[config.mk]
export PLATFORM = ihp-sg13g2
export DESIGN_NAME = uart_rx
export DESIGN_NICKNAME = d
export VERILOG_FILES = /design/src/rtl/uart_rx_pkg.sv /design/src/rtl/uart_sync2.sv /design/src/rtl/uart_rx.sv
export SDC_FILE = /design/constraint.sdc
export NUM_CORES = 1
export LEC_CHECK = 0
export BUFFER_PORTS_ARGS = -buffer_cell sg13g2_buf_2
export CORE_MARGIN = 25
export CORE_UTILIZATION = 58
export CTS_BUF_LIST = sg13g2_buf_4 sg13g2_buf_8
export CTS_CLUSTER_DIAMETER = 150
export DETAILED_ROUTE_END_ITERATION = 8
export PLACE_DENSITY = 0.82
export SLEW_MARGIN = 20
export SYNTH_ARGS = -nofsm -noshare
export SYNTH_HDL_FRONTEND = slang
export SYNTH_SLANG_ARGS = --single-unit
export TNS_END_PERCENT = 1
[constraint.sdc]
create_clock -name clk -period 3 [get_ports clk]
set_input_delay 0.9 -clock clk [delete_from_list [all_inputs] [get_ports clk]]
set_output_delay 0.9 -clock clk [all_outputs]
set_load 0.05 [all_outputs]
[src/rtl/uart_rx_pkg.sv]
// uart_rx_pkg: shared UART definitions (FSM state encodings, default oversample rate)
//   state_t        : 3-bit receiver FSM encoding shared by uart_rx and future uart_tx
//   OVERSAMPLE_DEF : oversample ticks per bit; must agree with baud_rate_gen
package uart_rx_pkg;

    typedef enum logic [2:0] {
        IDLE      = 3'd0,
        START     = 3'd1,
        DATA      = 3'd2,
        PARITY    = 3'd3,
        STOP      = 3'd4,
        WAIT_IDLE = 3'd5
    } state_t;

    localparam int OVERSAMPLE_DEF = 16;

endpackage

[src/rtl/uart_sync2.sv]
// uart_sync2: two-flop synchronizer for an asynchronous single-bit input
//   clk   : destination clock
//   rst   : asynchronous active-high reset; both flops load RST_VAL
//   d     : asynchronous input
//   q     : synchronized output (two clk latency)
module uart_sync2 #(
    parameter logic RST_VAL = 1'b1
) (
    input  logic clk,
    input  logic rst,
    input  logic d,
    output logic q
);

    logic meta;

    always_ff @(posedge clk or posedge rst) begin
        if (rst) begin
            meta <= RST_VAL;
            q    <= RST_VAL;
        end else begin
            meta <= d;
            q    <= meta;
        end
    end

endmodule

[src/rtl/uart_rx.sv]
// uart_rx: 16x-oversampling UART receiver, 1 start / DBIT data (LSB first) / optional even parity / 1 stop
//   clk, rst   : system clock, asynchronous active-high reset
//   tick       : one-clk oversample strobe from baud_rate_gen
//   rx         : raw serial line (asynchronous, idles high)
//   rx_data    : last received byte, held until the next rx_done
//   rx_done    : one-clk pulse when a frame completes
//   frame_err  : stop bit sampled low; held with rx_data
//   parity_err : even parity mismatch; held with rx_data (0 when PARITY_EN=0)
//   busy       : high whenever the FSM is not IDLE
module uart_rx
    import uart_rx_pkg::*;
#(
    parameter int DBIT       = 8,
    parameter int SB_TICK    = 16,
    parameter int OVERSAMPLE = OVERSAMPLE_DEF,
    parameter int PARITY_EN  = 0
) (
    input  logic            clk,
    input  logic            rst,
    input  logic            tick,
    input  logic            rx,
    output logic [DBIT-1:0] rx_data,
    output logic            rx_done,
    output logic            frame_err,
    output logic            parity_err,
    output logic            busy
);

    localparam int SW = $clog2(OVERSAMPLE);
    localparam int NW = $clog2(DBIT);
    localparam logic [SW-1:0] S_MID  = SW'(OVERSAMPLE / 2 - 1);
    localparam logic [SW-1:0] S_LAST = SW'(OVERSAMPLE - 1);
    localparam logic [SW-1:0] S_STOP = SW'(SB_TICK - 1);
    localparam logic [NW-1:0] N_LAST = NW'(DBIT - 1);

    state_t          state, state_n;
    logic            rx_s;
    logic [SW-1:0]   s_cnt;
    logic [NW-1:0]   n_cnt;
    logic [DBIT-1:0] sreg;
    logic            par_ok;
    logic            at_mid, at_last, at_stop;

    uart_sync2 #(.RST_VAL(1'b1)) u_sync (
        .clk (clk),
        .rst (rst),
        .d   (rx),
        .q   (rx_s)
    );

    assign at_mid  = tick && s_cnt == S_MID;
    assign at_last = tick && s_cnt == S_LAST;
    assign at_stop = tick && s_cnt == S_STOP;

    always_ff @(posedge clk or posedge rst) begin
        if (rst) state <= IDLE;
        else     state <= state_n;
    end

    always_comb begin
        state_n = state;
        case (state)
            IDLE:      state_n = rx_s ? IDLE : START;
            START:     state_n = !at_mid ? START : rx_s ? IDLE : DATA;
            DATA:      state_n = !(at_last && n_cnt == N_LAST) ? DATA : PARITY_EN != 0 ? PARITY : STOP;
            PARITY:    state_n = at_last ? STOP : PARITY;
            STOP:      state_n = !at_stop ? STOP : rx_s ? IDLE : WAIT_IDLE;
            WAIT_IDLE: state_n = rx_s ? IDLE : WAIT_IDLE;
            default:   state_n = IDLE;
        endcase
    end

    always_comb begin
        busy = state != IDLE;
    end

    // Counters, shift register and the registered frame results. The START
    // mid-bit sample re-bases s_cnt so later samples land at bit centres.
    always_ff @(posedge clk or posedge rst) begin
        if (rst) begin
            s_cnt      <= '0;
            n_cnt      <= '0;
            sreg       <= '0;
            par_ok     <= 1'b1;
            rx_data    <= '0;
            rx_done    <= 1'b0;
            frame_err  <= 1'b0;
            parity_err <= 1'b0;
        end else begin
            rx_done <= 1'b0;
            case (state)
                IDLE: s_cnt <= '0;
                START: if (tick) begin
                    s_cnt <= at_mid ? '0 : s_cnt + 1'b1;
                    if (at_mid) n_cnt <= '0;
                end
                DATA: if (tick) begin
                    s_cnt <= at_last ? '0 : s_cnt + 1'b1;
                    if (at_last) begin
                        sreg  <= {rx_s, sreg[DBIT-1:1]};
                        n_cnt <= n_cnt + 1'b1;
                    end
                end
                PARITY: if (tick) begin
                    s_cnt <= at_last ? '0 : s_cnt + 1'b1;
                    if (at_last) par_ok <= ~(^sreg ^ rx_s);
                end
                STOP: if (tick) begin
                    s_cnt <= at_stop ? '0 : s_cnt + 1'b1;
                    if (at_stop) begin
                        rx_data    <= sreg;
                        rx_done    <= 1'b1;
                        frame_err  <= ~rx_s;
                        parity_err <= (PARITY_EN != 0) && !par_ok;
                    end
                end
                default: ;
            endcase
        end
    end

endmodule
[ihp-sg13g2_excerpts/config.mk]
# Excerpt of ihp-sg13g2/config.mk
# The design's config.mk overrides what is set with ?=.
export DONT_USE_CELLS += \
sg13g2_lgcp_1 \
sg13g2_sighold \
sg13g2_slgcp_1 \
sg13g2_dfrbp_2
export IO_PLACER_V ?= Metal2
export IO_PLACER_H ?= Metal3
export CORE_MARGIN ?= 17.5
export PLACE_DENSITY ?= 0.65
export MIN_ROUTING_LAYER    ?= Metal2
export MAX_ROUTING_LAYER    ?= Metal5
[ihp-sg13g2_excerpts/tech.lef]
# Excerpt of ihp-sg13g2/lef/sg13g2_tech.lef
LAYER Metal2
  TYPE ROUTING ;
  DIRECTION VERTICAL ;
  PITCH 0.48 ;
  WIDTH 0.20 ;
END Metal2
LAYER Metal3
  TYPE ROUTING ;
  DIRECTION HORIZONTAL ;
  PITCH 0.42 ;
  WIDTH 0.20 ;
END Metal3
LAYER Metal4
  TYPE ROUTING ;
  DIRECTION VERTICAL ;
  PITCH 0.48 ;
  WIDTH 0.20 ;
END Metal4
LAYER Metal5
  TYPE ROUTING ;
  DIRECTION HORIZONTAL ;
  PITCH 0.42 ;
  WIDTH 0.20 ;
END Metal5
# Excerpt of ihp-sg13g2/lef/sg13g2_stdcell.lef
SITE CoreSite
  CLASS CORE ;
  SIZE 0.48 BY 3.78 ;
END CoreSite
[ihp-sg13g2_excerpts/setRC.tcl]
# Excerpt of ihp-sg13g2/setRC.tcl
# kohm/um and pF/um, for estimates until the routed wires are extracted.
set_layer_rc -layer Metal2 -resistance 2.53519E-03 -capacitance 1.69121E-04
set_layer_rc -layer Metal3 -resistance 1.54329E-03 -capacitance 1.82832E-04
set_layer_rc -layer Metal4 -resistance 6.31424E-04 -capacitance 1.66454E-04
set_layer_rc -layer Metal5 -resistance 6.84051E-04 -capacitance 8.57431E-05
set_wire_rc -signal -resistance 2.07259E-03 -capacitance 1.73072E-04
set_wire_rc -clock -resistance 2.48603E-03 -capacitance 1.44812E-04
[ihp-sg13g2_excerpts/cells.lib]
/* Parts of the Liberty data used for synthesis and timing (excerpt, values as in the source). It
   holds, for a selection of cell families, the type with the most instances after synthesis of run
   1. It also covers part of the worst setup path after layout of run 1. Delay tables are given for
   some arcs of that path, cut to the rows and columns near its slews and loads. Where several
   tables fit an arc's edges, the slowest sets its delay; tables that set no delay on this path are
   left out. The other tables are samples, cut to their first index points. Everything else is left
   out. */
/* ihp-sg13g2/lib/sg13g2_stdcell_typ_1p20V_25C.lib */
library (sg13g2_stdcell_typ_1p20V_25C) {
  delay_model : table_lookup;
  capacitive_load_unit (1,pf);
  leakage_power_unit : "1pW";
  time_unit : "1ns";
  voltage_unit : "1V";
  nom_temperature : 25;
  nom_voltage : 1.2;
  operating_conditions (sg13g2_stdcell_typ_1p20V_25C) {
    process : 1;
    temperature : 25;
    voltage : 1.2;
  }
  power_lut_template (POWER_7x7ds1) {
    variable_1 : input_transition_time;
    variable_2 : total_output_net_capacitance;
  }
  lu_table_template (TIMING_DELAY_7x7ds1) {
    variable_1 : input_net_transition;
    variable_2 : total_output_net_capacitance;
  }
  power_lut_template (passive_POWER_7x1ds1) {
    variable_1 : input_transition_time;
  }
  cell (sg13g2_buf_1) {
    area : 7.2576;
    pin (X) {
      direction : "output";
      function : "A";
      timing () {
        related_pin : "A";
        timing_sense : positive_unate;
        timing_type : combinational;
        cell_rise (TIMING_DELAY_7x7ds1) {
          index_1 ("0.174, 0.3294");
          index_2 ("0.039, 0.0648");
          values ( \
            "0.214343, 0.286279", \
            "0.246186, 0.317797" \
          );
        }
      }
    }
    pin (A) {
      direction : "input";
      capacitance : 0.00226339;
    }
  }
  cell (sg13g2_buf_2) {
    area : 9.072;
    pin (X) {
      direction : "output";
      function : "A";
      timing () {
        related_pin : "A";
        timing_sense : positive_unate;
        timing_type : combinational;
        cell_rise (TIMING_DELAY_7x7ds1) {
          index_1 ("0.0186, 0.0966");
          index_2 ("0.001, 0.0468, 0.078");
          values ( \
            "0.0560683, 0.126202, 0.169967", \
            "0.0935084, 0.164723, 0.20844" \
          );
        }
      }
    }
    pin (A) {
      direction : "input";
      capacitance : 0.00261926;
    }
  }
  cell (sg13g2_dfrbpq_1) {
    area : 48.9888;
    cell_leakage_power : 510.516;
    pin (Q) {
      direction : "output";
      function : "IQ";
    }
    pin (CLK) {
      direction : "input";
      capacitance : 0.00276968;
      internal_power () {
        rise_power (passive_POWER_7x1ds1) {
          index_1 ("0.0186, 0.0966, 0.174");
          values ( \
            "0.0110468, 0.0106605, 0.0106869" \
          );
        }
      }
    }
    pin (D) {
      direction : "input";
      capacitance : 0.00141962;
    }
    pin (RESET_B) {
      direction : "input";
      capacitance : 0.00508666;
    }
    ff (IQ,IQN) {
      clear : "RESET_B'";
      clocked_on : "CLK";
      next_state : "D";
    }
  }
  cell (sg13g2_inv_1) {
    area : 5.4432;
    cell_leakage_power : 63.0032;
    pin (Y) {
      direction : "output";
      function : "!(A)";
    }
    pin (A) {
      direction : "input";
      capacitance : 0.00286745;
    }
  }
  cell (sg13g2_mux2_1) {
    area : 18.144;
    cell_leakage_power : 246.339;
    pin (X) {
      direction : "output";
      function : "(!S*A0)+(S*A1)";
      timing () {
        related_pin : "S";
        timing_sense : negative_unate;
        timing_type : combinational;
        when : "(A0 * !A1)";
        cell_fall (TIMING_DELAY_7x7ds1) {
          index_1 ("0.0966, 0.174, 0.3294");
          index_2 ("0.001, 0.0234, 0.039");
          values ( \
            "0.171992, 0.237997, 0.274246", \
            "0.193266, 0.259153, 0.295551", \
            "0.223782, 0.289763, 0.326061" \
          );
        }
      }
      internal_power () {
        related_pin : "S";
        rise_power (POWER_7x7ds1) {
          index_1 ("0.0186, 0.0966");
          index_2 ("0.001, 0.0234");
          values ( \
            "0.00907677, 0.00945737", \
            "0.00898543, 0.00934673" \
          );
        }
      }
    }
    pin (A0) {
      direction : "input";
      capacitance : 0.00278055;
    }
    pin (A1) {
      direction : "input";
      capacitance : 0.00288461;
    }
    pin (S) {
      direction : "input";
      capacitance : 0.00505031;
    }
  }
  cell (sg13g2_nand4_1) {
    area : 10.8864;
    pin (Y) {
      direction : "output";
      function : "!(A*B*C*D)";
      timing () {
        related_pin : "D";
        timing_sense : negative_unate;
        timing_type : combinational;
        cell_fall (TIMING_DELAY_7x7ds1) {
          index_1 ("0.0186, 0.0966, 0.174");
          index_2 ("0.0234, 0.039");
          values ( \
            "0.26089, 0.383439", \
            "0.289985, 0.412895", \
            "0.313436, 0.436884" \
          );
        }
      }
    }
    pin (A) {
      direction : "input";
      capacitance : 0.00287103;
    }
    pin (B) {
      direction : "input";
      capacitance : 0.00301034;
    }
    pin (C) {
      direction : "input";
      capacitance : 0.00302907;
    }
    pin (D) {
      direction : "input";
      capacitance : 0.00299934;
    }
  }
  cell (sg13g2_nor4_2) {
    area : 21.7728;
    pin (Y) {
      direction : "output";
      function : "!(A+B+C+D)";
      timing () {
        related_pin : "C";
        timing_sense : negative_unate;
        timing_type : combinational;
        cell_rise (TIMING_DELAY_7x7ds1) {
          index_1 ("0.0966, 0.174, 0.3294, 0.6408");
          index_2 ("0.001, 0.0468");
          values ( \
            "0.115165, 0.392629", \
            "0.13108, 0.416917", \
            "0.153907, 0.466131", \
            "0.184139, 0.555214" \
          );
        }
      }
    }
    pin (A) {
      direction : "input";
      capacitance : 0.00575888;
    }
    pin (B) {
      direction : "input";
      capacitance : 0.00571716;
    }
    pin (C) {
      direction : "input";
      capacitance : 0.00567206;
    }
    pin (D) {
      direction : "input";
      capacitance : 0.00553397;
    }
  }
  cell (sg13g2_o21ai_1) {
    area : 9.072;
    cell_leakage_power : 126.64;
    pin (Y) {
      direction : "output";
      function : "!((A1+A2)*B1)";
    }
    pin (A1) {
      direction : "input";
      capacitance : 0.00337155;
    }
    pin (A2) {
      direction : "input";
      capacitance : 0.0033406;
    }
    pin (B1) {
      direction : "input";
      capacitance : 0.00320963;
    }
  }
}
After elaboration in Yosys (flattened, before gate mapping)
Cells that the tools add are included.

Add/sub/neg operators: 2. Eq/ne operators: 13. Mux-type cells: 21. Bitwise gates (word level): 1. Reductions and logical operators: 12.

Operator list (number): two-way mux 3 bit (8); one-hot mux 3 bit (6 select lines) (1); two-way mux 4 bit (4); one-hot mux 4 bit (3 select lines) (1); equality test 3 bit, second input constant (3); AND reduction 3 bit (3); inequality test 2 bit, second input constant (4); equality test 3 x 2 -> 1 bit, second input constant (2); one-hot mux 3 bit (2 select lines) (1); nonzero test 3 bit (2); AND reduction 5 bit (1); adder 4 x 1 -> 4 bit, second input constant (1); equality test 4 x 3 -> 1 bit, second input constant (1); equality test 4 bit, second input constant (1); two-way mux 1 bit (4); two-way mux 2 bit (2); adder 3 x 1 -> 3 bit, second input constant (1); equality test 3 x 1 -> 1 bit, second input constant (1); logical AND 1 bit (3); logical NOT 3 bit (1); OR reduction 3 bit (1); inequality test 2 x 1 -> 1 bit, second input constant (1); nonzero test 2 bit (1); inverter 1 bit (1).

Register bits after elaboration: 30. Input port bits: 4. Output and inout bits: 12. Word-level logic and storage cells: 58.

Depth between registers and ports, before layout
Gate-level depths: netlist of run 1.

Depth after elaboration: 5. Depth in mapped cells: 6. Depth with buffers taken out: 4.

By module
Synthesis of run 1 repeated with hierarchy kept, for this count alone.

Cell total of the unflattened synthesis: 124. Area total of the unflattened synthesis: 2540.2 um^2.

Modules (own cells, without submodules): uart_rx (times used 1, cells an instance 119, area each 2420.4 um^2, seq. area each 1371.7 um^2); uart_sync2 (times used 1, cells an instance 5, area each 119.8 um^2, seq. area each 98.0 um^2).

Least setup slack after synthesis of run 1
Ideal clock, no wire load.

Kind: input to register. Start point: input tick. End point: register frame_err. Setup time: 0.123 ns. Data arrival time: 1.578 ns. Data required time: 2.877 ns. Setup slack: 1.298 ns. Stages on the path: 5. Path buffers: 1. Cell sequence: and4_2 > nand2_2 > nor4_2 > buf_8 > mux2_1.

Longest elaborated chain between the ends: 2.

RTL lines: start: declaration (RTL line uart_rx.sv:20) `input logic tick,`; logical AND 1 bit (RTL line uart_rx.sv:53) `assign at_stop = tick && s_cnt == S_STOP;`; AND reduction 3 bit (no line) *; end signal: assignment (RTL line uart_rx.sv:113) `frame_err <= ~rx_s;`; end: declaration (RTL line uart_rx.sv:24) `output logic frame_err,`.

Every way passes the cells marked *; elsewhere a longest branch is shown, timed or not. A chain may end at the register's enable or synchronous reset.

Final worst setup path of run 1
Start point: input tick. End point: register sreg[6].

Longest elaborated chain between the ends: 2.

RTL lines: logical AND 1 bit (RTL line uart_rx.sv:52) `assign at_last = tick && s_cnt == S_LAST;`; AND reduction 3 bit (no line) *; end signal: assignment (RTL line uart_rx.sv:100) `sreg <= {rx_s, sreg[DBIT-1:1]};`; end: declaration (RTL line uart_rx.sv:40) `logic [DBIT-1:0] sreg;`.

Marked as above.

Cells and area after synthesis of run 1, for the excerpt's cell types
Instances and area: dfrbpq_1 (number 30, area 1469.7 um^2); mux2_1 (number 16, area 290.3 um^2); o21ai_1 (number 13, area 117.9 um^2); inv_1 (number 10, area 54.4 um^2); buf_1 (number 4, area 29.0 um^2); nor4_2 (number 2, area 43.5 um^2); nand4_1 (number 2, area 21.8 um^2); buf_2 (number 1, area 9.1 um^2); other types (21) (number 42, area 439.0 um^2); total (number 120, area 2474.8 um^2).

Cell delays on the worst setup path of the routed design of run 1
Loads are pin plus wire capacitance. Wire resistance can move a delay away from a plain table lookup.

Kind: input to register. Input arrival: 0.9000 ns.

Arc by arc: buf_2 (pins A to X, edges rise to rise, input wire delay 0.0001 ns, slew at the input 0.0001 ns, load capacitance 0.0199 pF, arc delay 0.0760 ns); nand4_1 (pins D to Y, edges rise to fall, input wire delay 0.0001 ns, slew at the input 0.0498 ns, load capacitance 0.0279 pF, arc delay 0.3079 ns); nor4_2 (pins C to Y, edges fall to rise, input wire delay 0.0004 ns, slew at the input 0.3269 ns, load capacitance 0.0238 pF, arc delay 0.3084 ns); buf_1 (pins A to X, edges rise to rise, input wire delay 0.0001 ns, slew at the input 0.2732 ns, load capacitance 0.0408 pF, arc delay 0.2395 ns); mux2_1 (pins S to X, edges rise to fall, input wire delay 0.0006 ns, slew at the input 0.1723 ns, load capacitance 0.0030 pF, arc delay 0.1987 ns).

Data arrival time: 2.0318 ns. Data required time: 3.0997 ns. Setup slack: 1.0679 ns.

==> key figures, run 1 <==
Run status
  – Status: finished, final reports clean

Synth
  – Mean Syn Cell Area: 20.6 um2
  – Post-synthesis xor/xnor area fraction: between 1 and 1.5%
  – Mapped Nets: between 100 and 150
  – Post-synthesis simple-gate area fraction: ~14%
  – Complex-gate fraction of the synthesized area: 8.06%
  – Post-Synthesis Cells: between 100 and 150
  – Sequential cell area fraction in the yosys report: ~59%
  – Synthesized area: 2470 um2
  – Synth cell types: 29
  – Synthesized flop and latch total: 30
  – Yosys warns: 1
  – Largest family of logic cells by synthesized area: simple AND/OR/NAND/NOR gates
  – Top post-synthesis cells by area: dfrbpq_1, mux2_1, o21ai_1
  – Post-synthesis mux area share: between 10% and 20%
  – Share of the synthesized area in the top cell type: between 50 and 60%
  – Synth Flop Type: dfrbpq_1
  – Cell taking the most area after synthesis: dfrbpq_1

Global route
  – Largest net degree at the start of global routing: 9
  – Total gr overflow: 0
  – Antenna violations before repair: 0
  – Metal3 Usage GRT: 6.23%
  – Top Usage Layer GRT: Metal2
  – Vias in the first global route: 989
  – First-pass GRT wire length: 5970 um
  – Global Route Usage Sum: 4.11%
  – GR Util Metal2: 10.7%
  – GRT Metal4 Usage: 0%

Setup path
  – Crit path kind: in -> reg
  – Critical-path maximum fanout: 7
  – Data required time of the worst path: 3.10 ns
  – CP Capture Type: register
  – Reg2Reg Depth: 4
  – Worst Setup Start Kind: input pin
  – WP data arrival: 2.03 ns

Detailed routing
  – Final wirelength: 3720 um
  – Post-DRT Antenna Nets: 0
  – Total iterations of the first detailed-routing run: 4
  – DRC viols: 0
  – Starting DRT DRC Count: approximately 110
  – Vias: 924
  – Vias per inst: 6.24
  – Routed length per placed instance: 25.1 um

STA
  – Final period util: 64.4%
  – Min Tclk post-route: 1.93 ns
  – RSZ-0062 raised after global routing: false
  – Max-slew violations: 0
  – Slew @ Worst Pin: 0.327 ns
  – Finish-stage setup viols: 0
  – Final Hold Viols: 0
  – Clk_skew: 0.00189 ns
  – Final setup TNS: 0 ns
  – Max Clk Rate: 518 MHz
  – Rel. slew slack: 87.0%
  – Max-fanout violation count: 0

Die
  – Die Y-Extent: roughly 120 um
  – # rows: 16
  – Starting density of the core: 63.1%
  – Number of placed I/O pins: 16
  – Chip width: 115 um
  – Die area: 13300 um2
  – CORE AREA: 3920 um2
  – Tap cells: 0

Final layout
  – Final net count: about 150
  – Filler cell count: 180
  – Share of cells above drive strength 1: 18.2%
  – Area growth from synthesis to final layout: 10.3%
  – Non-filler instance count after layout: 148
  – Diode count: 0

Clock network
  – Htree depth: 3
  – Num CTS Buffers: 9
  – Setup bufs post-CTS: 0
  – Post-CTS Hold Fix Bufs: 0
  – Worst skew pair latency: 0.21 ns
  – Bufs on Longest Clock Path: 2
  – Worst-path clk slew: roughly 0.04 ns
  – CTS tree: done
  – Root Buffer Master: buf_4
  – Clk sinks: 30
  – Post_cts resized: 0

Run
  – Max_cap viols: 0

Placed design
  – PortBufs: 14
  – DP HPWL: roughly 2800 um
  – RePlAce Congestion: 0.467
  – Cell count after placement: 137

Hold path
  – Hold Crit Class: reg -> reg
  – Worst Hold Depth: 0

Power
  – Leak: roughly 89 nW
  – Worst vdd ir: 2110 uV
  – PwrDens: ~380 nW/um2
[per-layer routing]
metal / part of all wire [%] / vias to the layer above / wire length (um)
Metal5: 0 / - / 0
Metal4: 2.4 / 0 / 91
Metal3: 43 / 19 / 1580
Metal2: 55 / 415 / 2040
Metal1: - / 490 / -
[area by class of cell]
type	instances	area (um2)	area share (%)
clock inverter	2	10.9	0.399
timing repair buffer	24	200	7.31
tie	1	7.26	0.266
clock buffer	9	131	4.78
sequential	30	1470	53.8
multi-input combinational	72	858	31.4
inverter	10	54.4	1.99
[logic make-up after synthesis]
group | count (synthesis)
and+or+nand+nor | 33
AOI/OAI and AO/OA | 21
other | 1
xor gates and xnor gates | 2
buffers and inverters | 17
DFF | 30
muxes | 16
[stage by stage]
step / total power [mW] / instance area (um2) / hold slack (ns) / setup WS [ns] / utilization (%)
6_report: 1.05 / 2730 / 0.194 / 1.07 / 69.7
5_1_grt: 1.10 / 2730 / 0.197 / 0.972 / 69.7
4_1_cts: 1.05 / 2730 / 0.194 / 1.07 / 69.7
3_5_place_dp: 0.847 / 2590 / 0.184 / 0.863 / 66.1
3_3_place_gp: 0.835 / 2590 / 0.187 / 0.888 / 66.1
2_1_floorplan: 0.802 / 2470 / 0.184 / 1.30 / -
[worst max-delay path, stage by stage]
cell     delay (ns)
buf_2          0.08
nand4_1        0.31
nor4_2         0.31
buf_1          0.24
mux2_1         0.20
[synthesized netlist by cell type (all sizes together), types with 3 or more instances]
| master | instances |
|---|---|
| nand2 | 3 |
| inv | 10 |
| mux2 | 16 |
| o21ai | 13 |
| dfrbpq | 30 |
| nor2b | 4 |
| nor2 | 6 |
| a21oi | 5 |
| nand2b | 3 |
| nor3 | 4 |
| buf | 7 |
[worst paths after layout]
check | startpoint | to | slack [ns]
setup / recovery | tick | sreg[6]$_DFFE_PP0P_ | 1.07
hold / removal | u_sync.meta$_DFF_PP1_ | u_sync.q$_DFF_PP1_ | 0.19
setup reg to reg | s_cnt[2]$_DFFE_PP0P_ | sreg[6]$_DFFE_PP0P_ | 1.61
hold reg to reg | u_sync.meta$_DFF_PP1_ | u_sync.q$_DFF_PP1_ | 0.19
max in group asynchronous | rst | frame_err$_DFFE_PP0P_ | 1.56
min in group asynchronous | rst | s_cnt[2]$_DFFE_PP0P_ | 0.98
[placed cells by master (no fill, tap or decap), drive strengths merged, types with 2 or more instances in the layout]
master and instances:
nor2b 4, inv 12, nor4 2, a21oi 5, nor3 4, a22oi 2, nand4 2, mux2 16
and4 2, nor2 6, buf 33, o21ai 13, or2 2, nand2 3, nand2b 3, dfrbpq 30
[report_power, final]
part / total (mW) / switching [mW] / internal (mW)
Clock: 0.202 / 0.0910 / 0.111
Sequential: 0.662 / 0.0373 / 0.625
Combinational: 0.184 / 0.112 / 0.0714
Total: 1.05 / 0.240 / 0.807
[sequential cells by signal (all words and copies together) (netlist names)]
signal / cells
u_sync.q: 1
n_cnt: 3
u_sync.meta: 1
rx_data: 8
frame_err: 1
rx_done: 1
state: 3
s_cnt: 4
sreg: 8
Power figures use the tool's default switching activity.
==> run 2, diff against run 1 <==
--- a/config.mk
+++ b/config.mk
@@ -7,11 +7,11 @@
 export LEC_CHECK = 0
 export BUFFER_PORTS_ARGS = -buffer_cell sg13g2_buf_2
 export CORE_MARGIN = 25
-export CORE_UTILIZATION = 58
+export CORE_UTILIZATION = 53
 export CTS_BUF_LIST = sg13g2_buf_4 sg13g2_buf_8
 export CTS_CLUSTER_DIAMETER = 150
 export DETAILED_ROUTE_END_ITERATION = 8
-export PLACE_DENSITY = 0.82
+export PLACE_DENSITY = 0.79
 export SLEW_MARGIN = 20
 export SYNTH_ARGS = -nofsm -noshare
 export SYNTH_HDL_FRONTEND = slang
==> constraint.sdc (replaced) <==
create_clock -name clk -period 1.6 [get_ports clk]
set_input_delay 0.48 -clock clk [delete_from_list [all_inputs] [get_ports clk]]
set_output_delay 0.48 -clock clk [all_outputs]
set_load 0.05 [all_outputs]
==> run 2 against run 1 <==
  * Hold slack improved by 0.014 ns
  * Largest cell class unchanged
  * Critical endpoint is now rx_data[3]$_DFFE_PP0P_
  * Clock-buffer cell count did not move
  * Via count rose by 4.0%
  * Setup slack got worse by 0.81 ns
  * Clock skew fell by 0.00052 ns
  * Routed wire length rose by 1.7%
  * Non-clock buffer count rose by 1
  * Sequential power rose by 87%
  * Flip-flop and latch count did not move
  * Highest routed layer unchanged
==> key figures, run 2 (synthesis gave the netlist of run 1 again) <==
Run status
  – Status: finished, final reports clean

Global route
  – Antenna violations before repair: 0
  – Global Route Usage Sum: slightly above 4%
  – Largest net degree at the start of global routing: 9
  – Total gr overflow: 0
  – First-pass GRT wire length: 5950 um
  – Vias in the first global route: between 900 and 1000

Detailed routing
  – Final wirelength: 3780 um
  – Vias per inst: roughly 6.4
  – Starting DRT DRC Count: just over 70
  – Total iterations of the first detailed-routing run: 4
  – Metal3 WL: 1580 um
  – Post-DRT Antenna Nets: 0
  – Routed length per placed instance: 25.4 um
  – Metal4 WL: 151 um
  – Wl on Metal2: approximately 2000 um
  – DRC viols: 0
  – Vias: a little under 1000

Clock network
  – Num CTS Buffers: 9
  – Setup bufs post-CTS: 0
  – Worst-path clk slew: 0.04 ns
  – Worst skew pair latency: 0.21 ns
  – Htree depth: 3
  – Post-CTS Hold Fix Bufs: 0
  – Clk sinks: 30
  – Root Buffer Master: buf_4
  – Post_cts resized: 0
  – Bufs on Longest Clock Path: 2
  – CTS tree: done

Die
  – # rows: 17
  – Die Y-Extent: ~120 um
  – Chip width: roughly 120 um
  – CORE AREA: ~4300 um2
  – Die area: ~14000 um2
  – Number of placed I/O pins: 16
  – Tap cells: 0
  – Starting density of the core: 56.9%

Setup path
  – Worst Setup Start Kind: input pin
  – Data required time of the worst path: 1.70 ns
  – FF-to-FF setup slack: around 0.35 ns
  – Critical-path maximum fanout: 8
  – Crit path kind: in -> reg
  – WP data arrival: 1.43 ns
  – CP Capture Type: register

Final layout
  – Final net count: 153
  – Commonest non-fill, non-tap cell in the layout: dfrbpq_1
  – Diode count: 0
  – Area growth from synthesis to final layout: 10.8%
  – Non-filler instance count after layout: 149
  – Most frequent cells in the layout: dfrbpq_1, mux2_1, buf_2
  – Top Registers: rx_data: 8 flops, sreg: 8 flops, s_cnt: 4 flops
  – Filler cell count: 218
  – Share of cells above drive strength 1: between 15 and 20%

STA
  – Final period util: 83.6%
  – Final setup TNS: 0 ns
  – Rel. slew slack: 90.9%
  – Max-slew violations: 0
  – Finish-stage setup viols: 0
  – Slew @ Worst Pin: 0.228 ns
  – Final Hold Viols: 0
  – Max-fanout violation count: 0
  – RSZ-0062 raised after global routing: false
  – Clk_skew: about 0.0014 ns
  – Max Clk Rate: 748 MHz
  – Min Tclk post-route: 1.34 ns

Placed design
  – RePlAce Congestion: 0.491
  – PortBufs: 14
  – Cell count after placement: 138
  – DP HPWL: 2920 um

Power
  – PwrDens: about 720 nW/um2
  – Worst vdd ir: 4520 uV
  – Total Power: 1.97 mW
  – Leak: 114 nW

Run
  – Max_cap viols: 0

Hold path
  – Hold Crit Class: reg -> reg
-- run 2: final timing paths --
kind	start	end	depth (start not counted)
worst min register to register	u_sync.meta$_DFF_PP1_	u_sync.q$_DFF_PP1_	0
worst max register to register	state[1]$_DFF_PP0_	sreg[5]$_DFFE_PP0P_	5
worst max-delay path	tick	rx_data[3]$_DFFE_PP0P_	6
worst min-delay path	u_sync.meta$_DFF_PP1_	u_sync.q$_DFF_PP1_	0
min in group asynchronous	rst	frame_err$_DFFE_PP0P_	2
max in group asynchronous	rst	s_cnt[3]$_DFFE_PP0P_	3
-- run 2: report_power, final --
part,switching [mW],total (mW),internal (mW)
combinational,0.216,0.351,0.135
sequential,0.0727,1.24,1.17
clock,0.166,0.375,0.209
total,0.455,1.97,1.51
-- run 2: area by class of cell --
type	count	area [um2]	share of cell area, %
flip-flops and latches	30	1470	53.6
multi-input cells	72	858	31.3
repair buffers	25	210	7.68
clock buffers	9	131	4.77
inverters	10	54.4	1.99
clock inverters	2	10.9	0.397
tie cells	1	7.26	0.265
-- run 2: critical path, cell delays in order --
cell,delay [ns]
buf_2,0.08
and4_2,0.23
nand2_2,0.09
nor4_2,0.18
buf_2,0.19
mux2_1,0.18
-- run 2: stage by stage --
step,worst slack [ns],instance area (um2),utilization (%),hold slack (ns)
after detailed placement,0.0397,2600,59.8,0.197
after global routing,0.201,2740,63.0,0.213
final,0.263,2740,63.0,0.208
after floorplan,0.318,2470,-,0.184
after global placement,0.0688,2600,59.8,0.185
after CTS,0.267,2740,63.0,0.208
-- run 2: metal layers --
metal,track usage [%],share of wire [%]
Metal5,0,0
Metal2,11.0,54
Metal4,0,4.0
Metal3,5.73,42
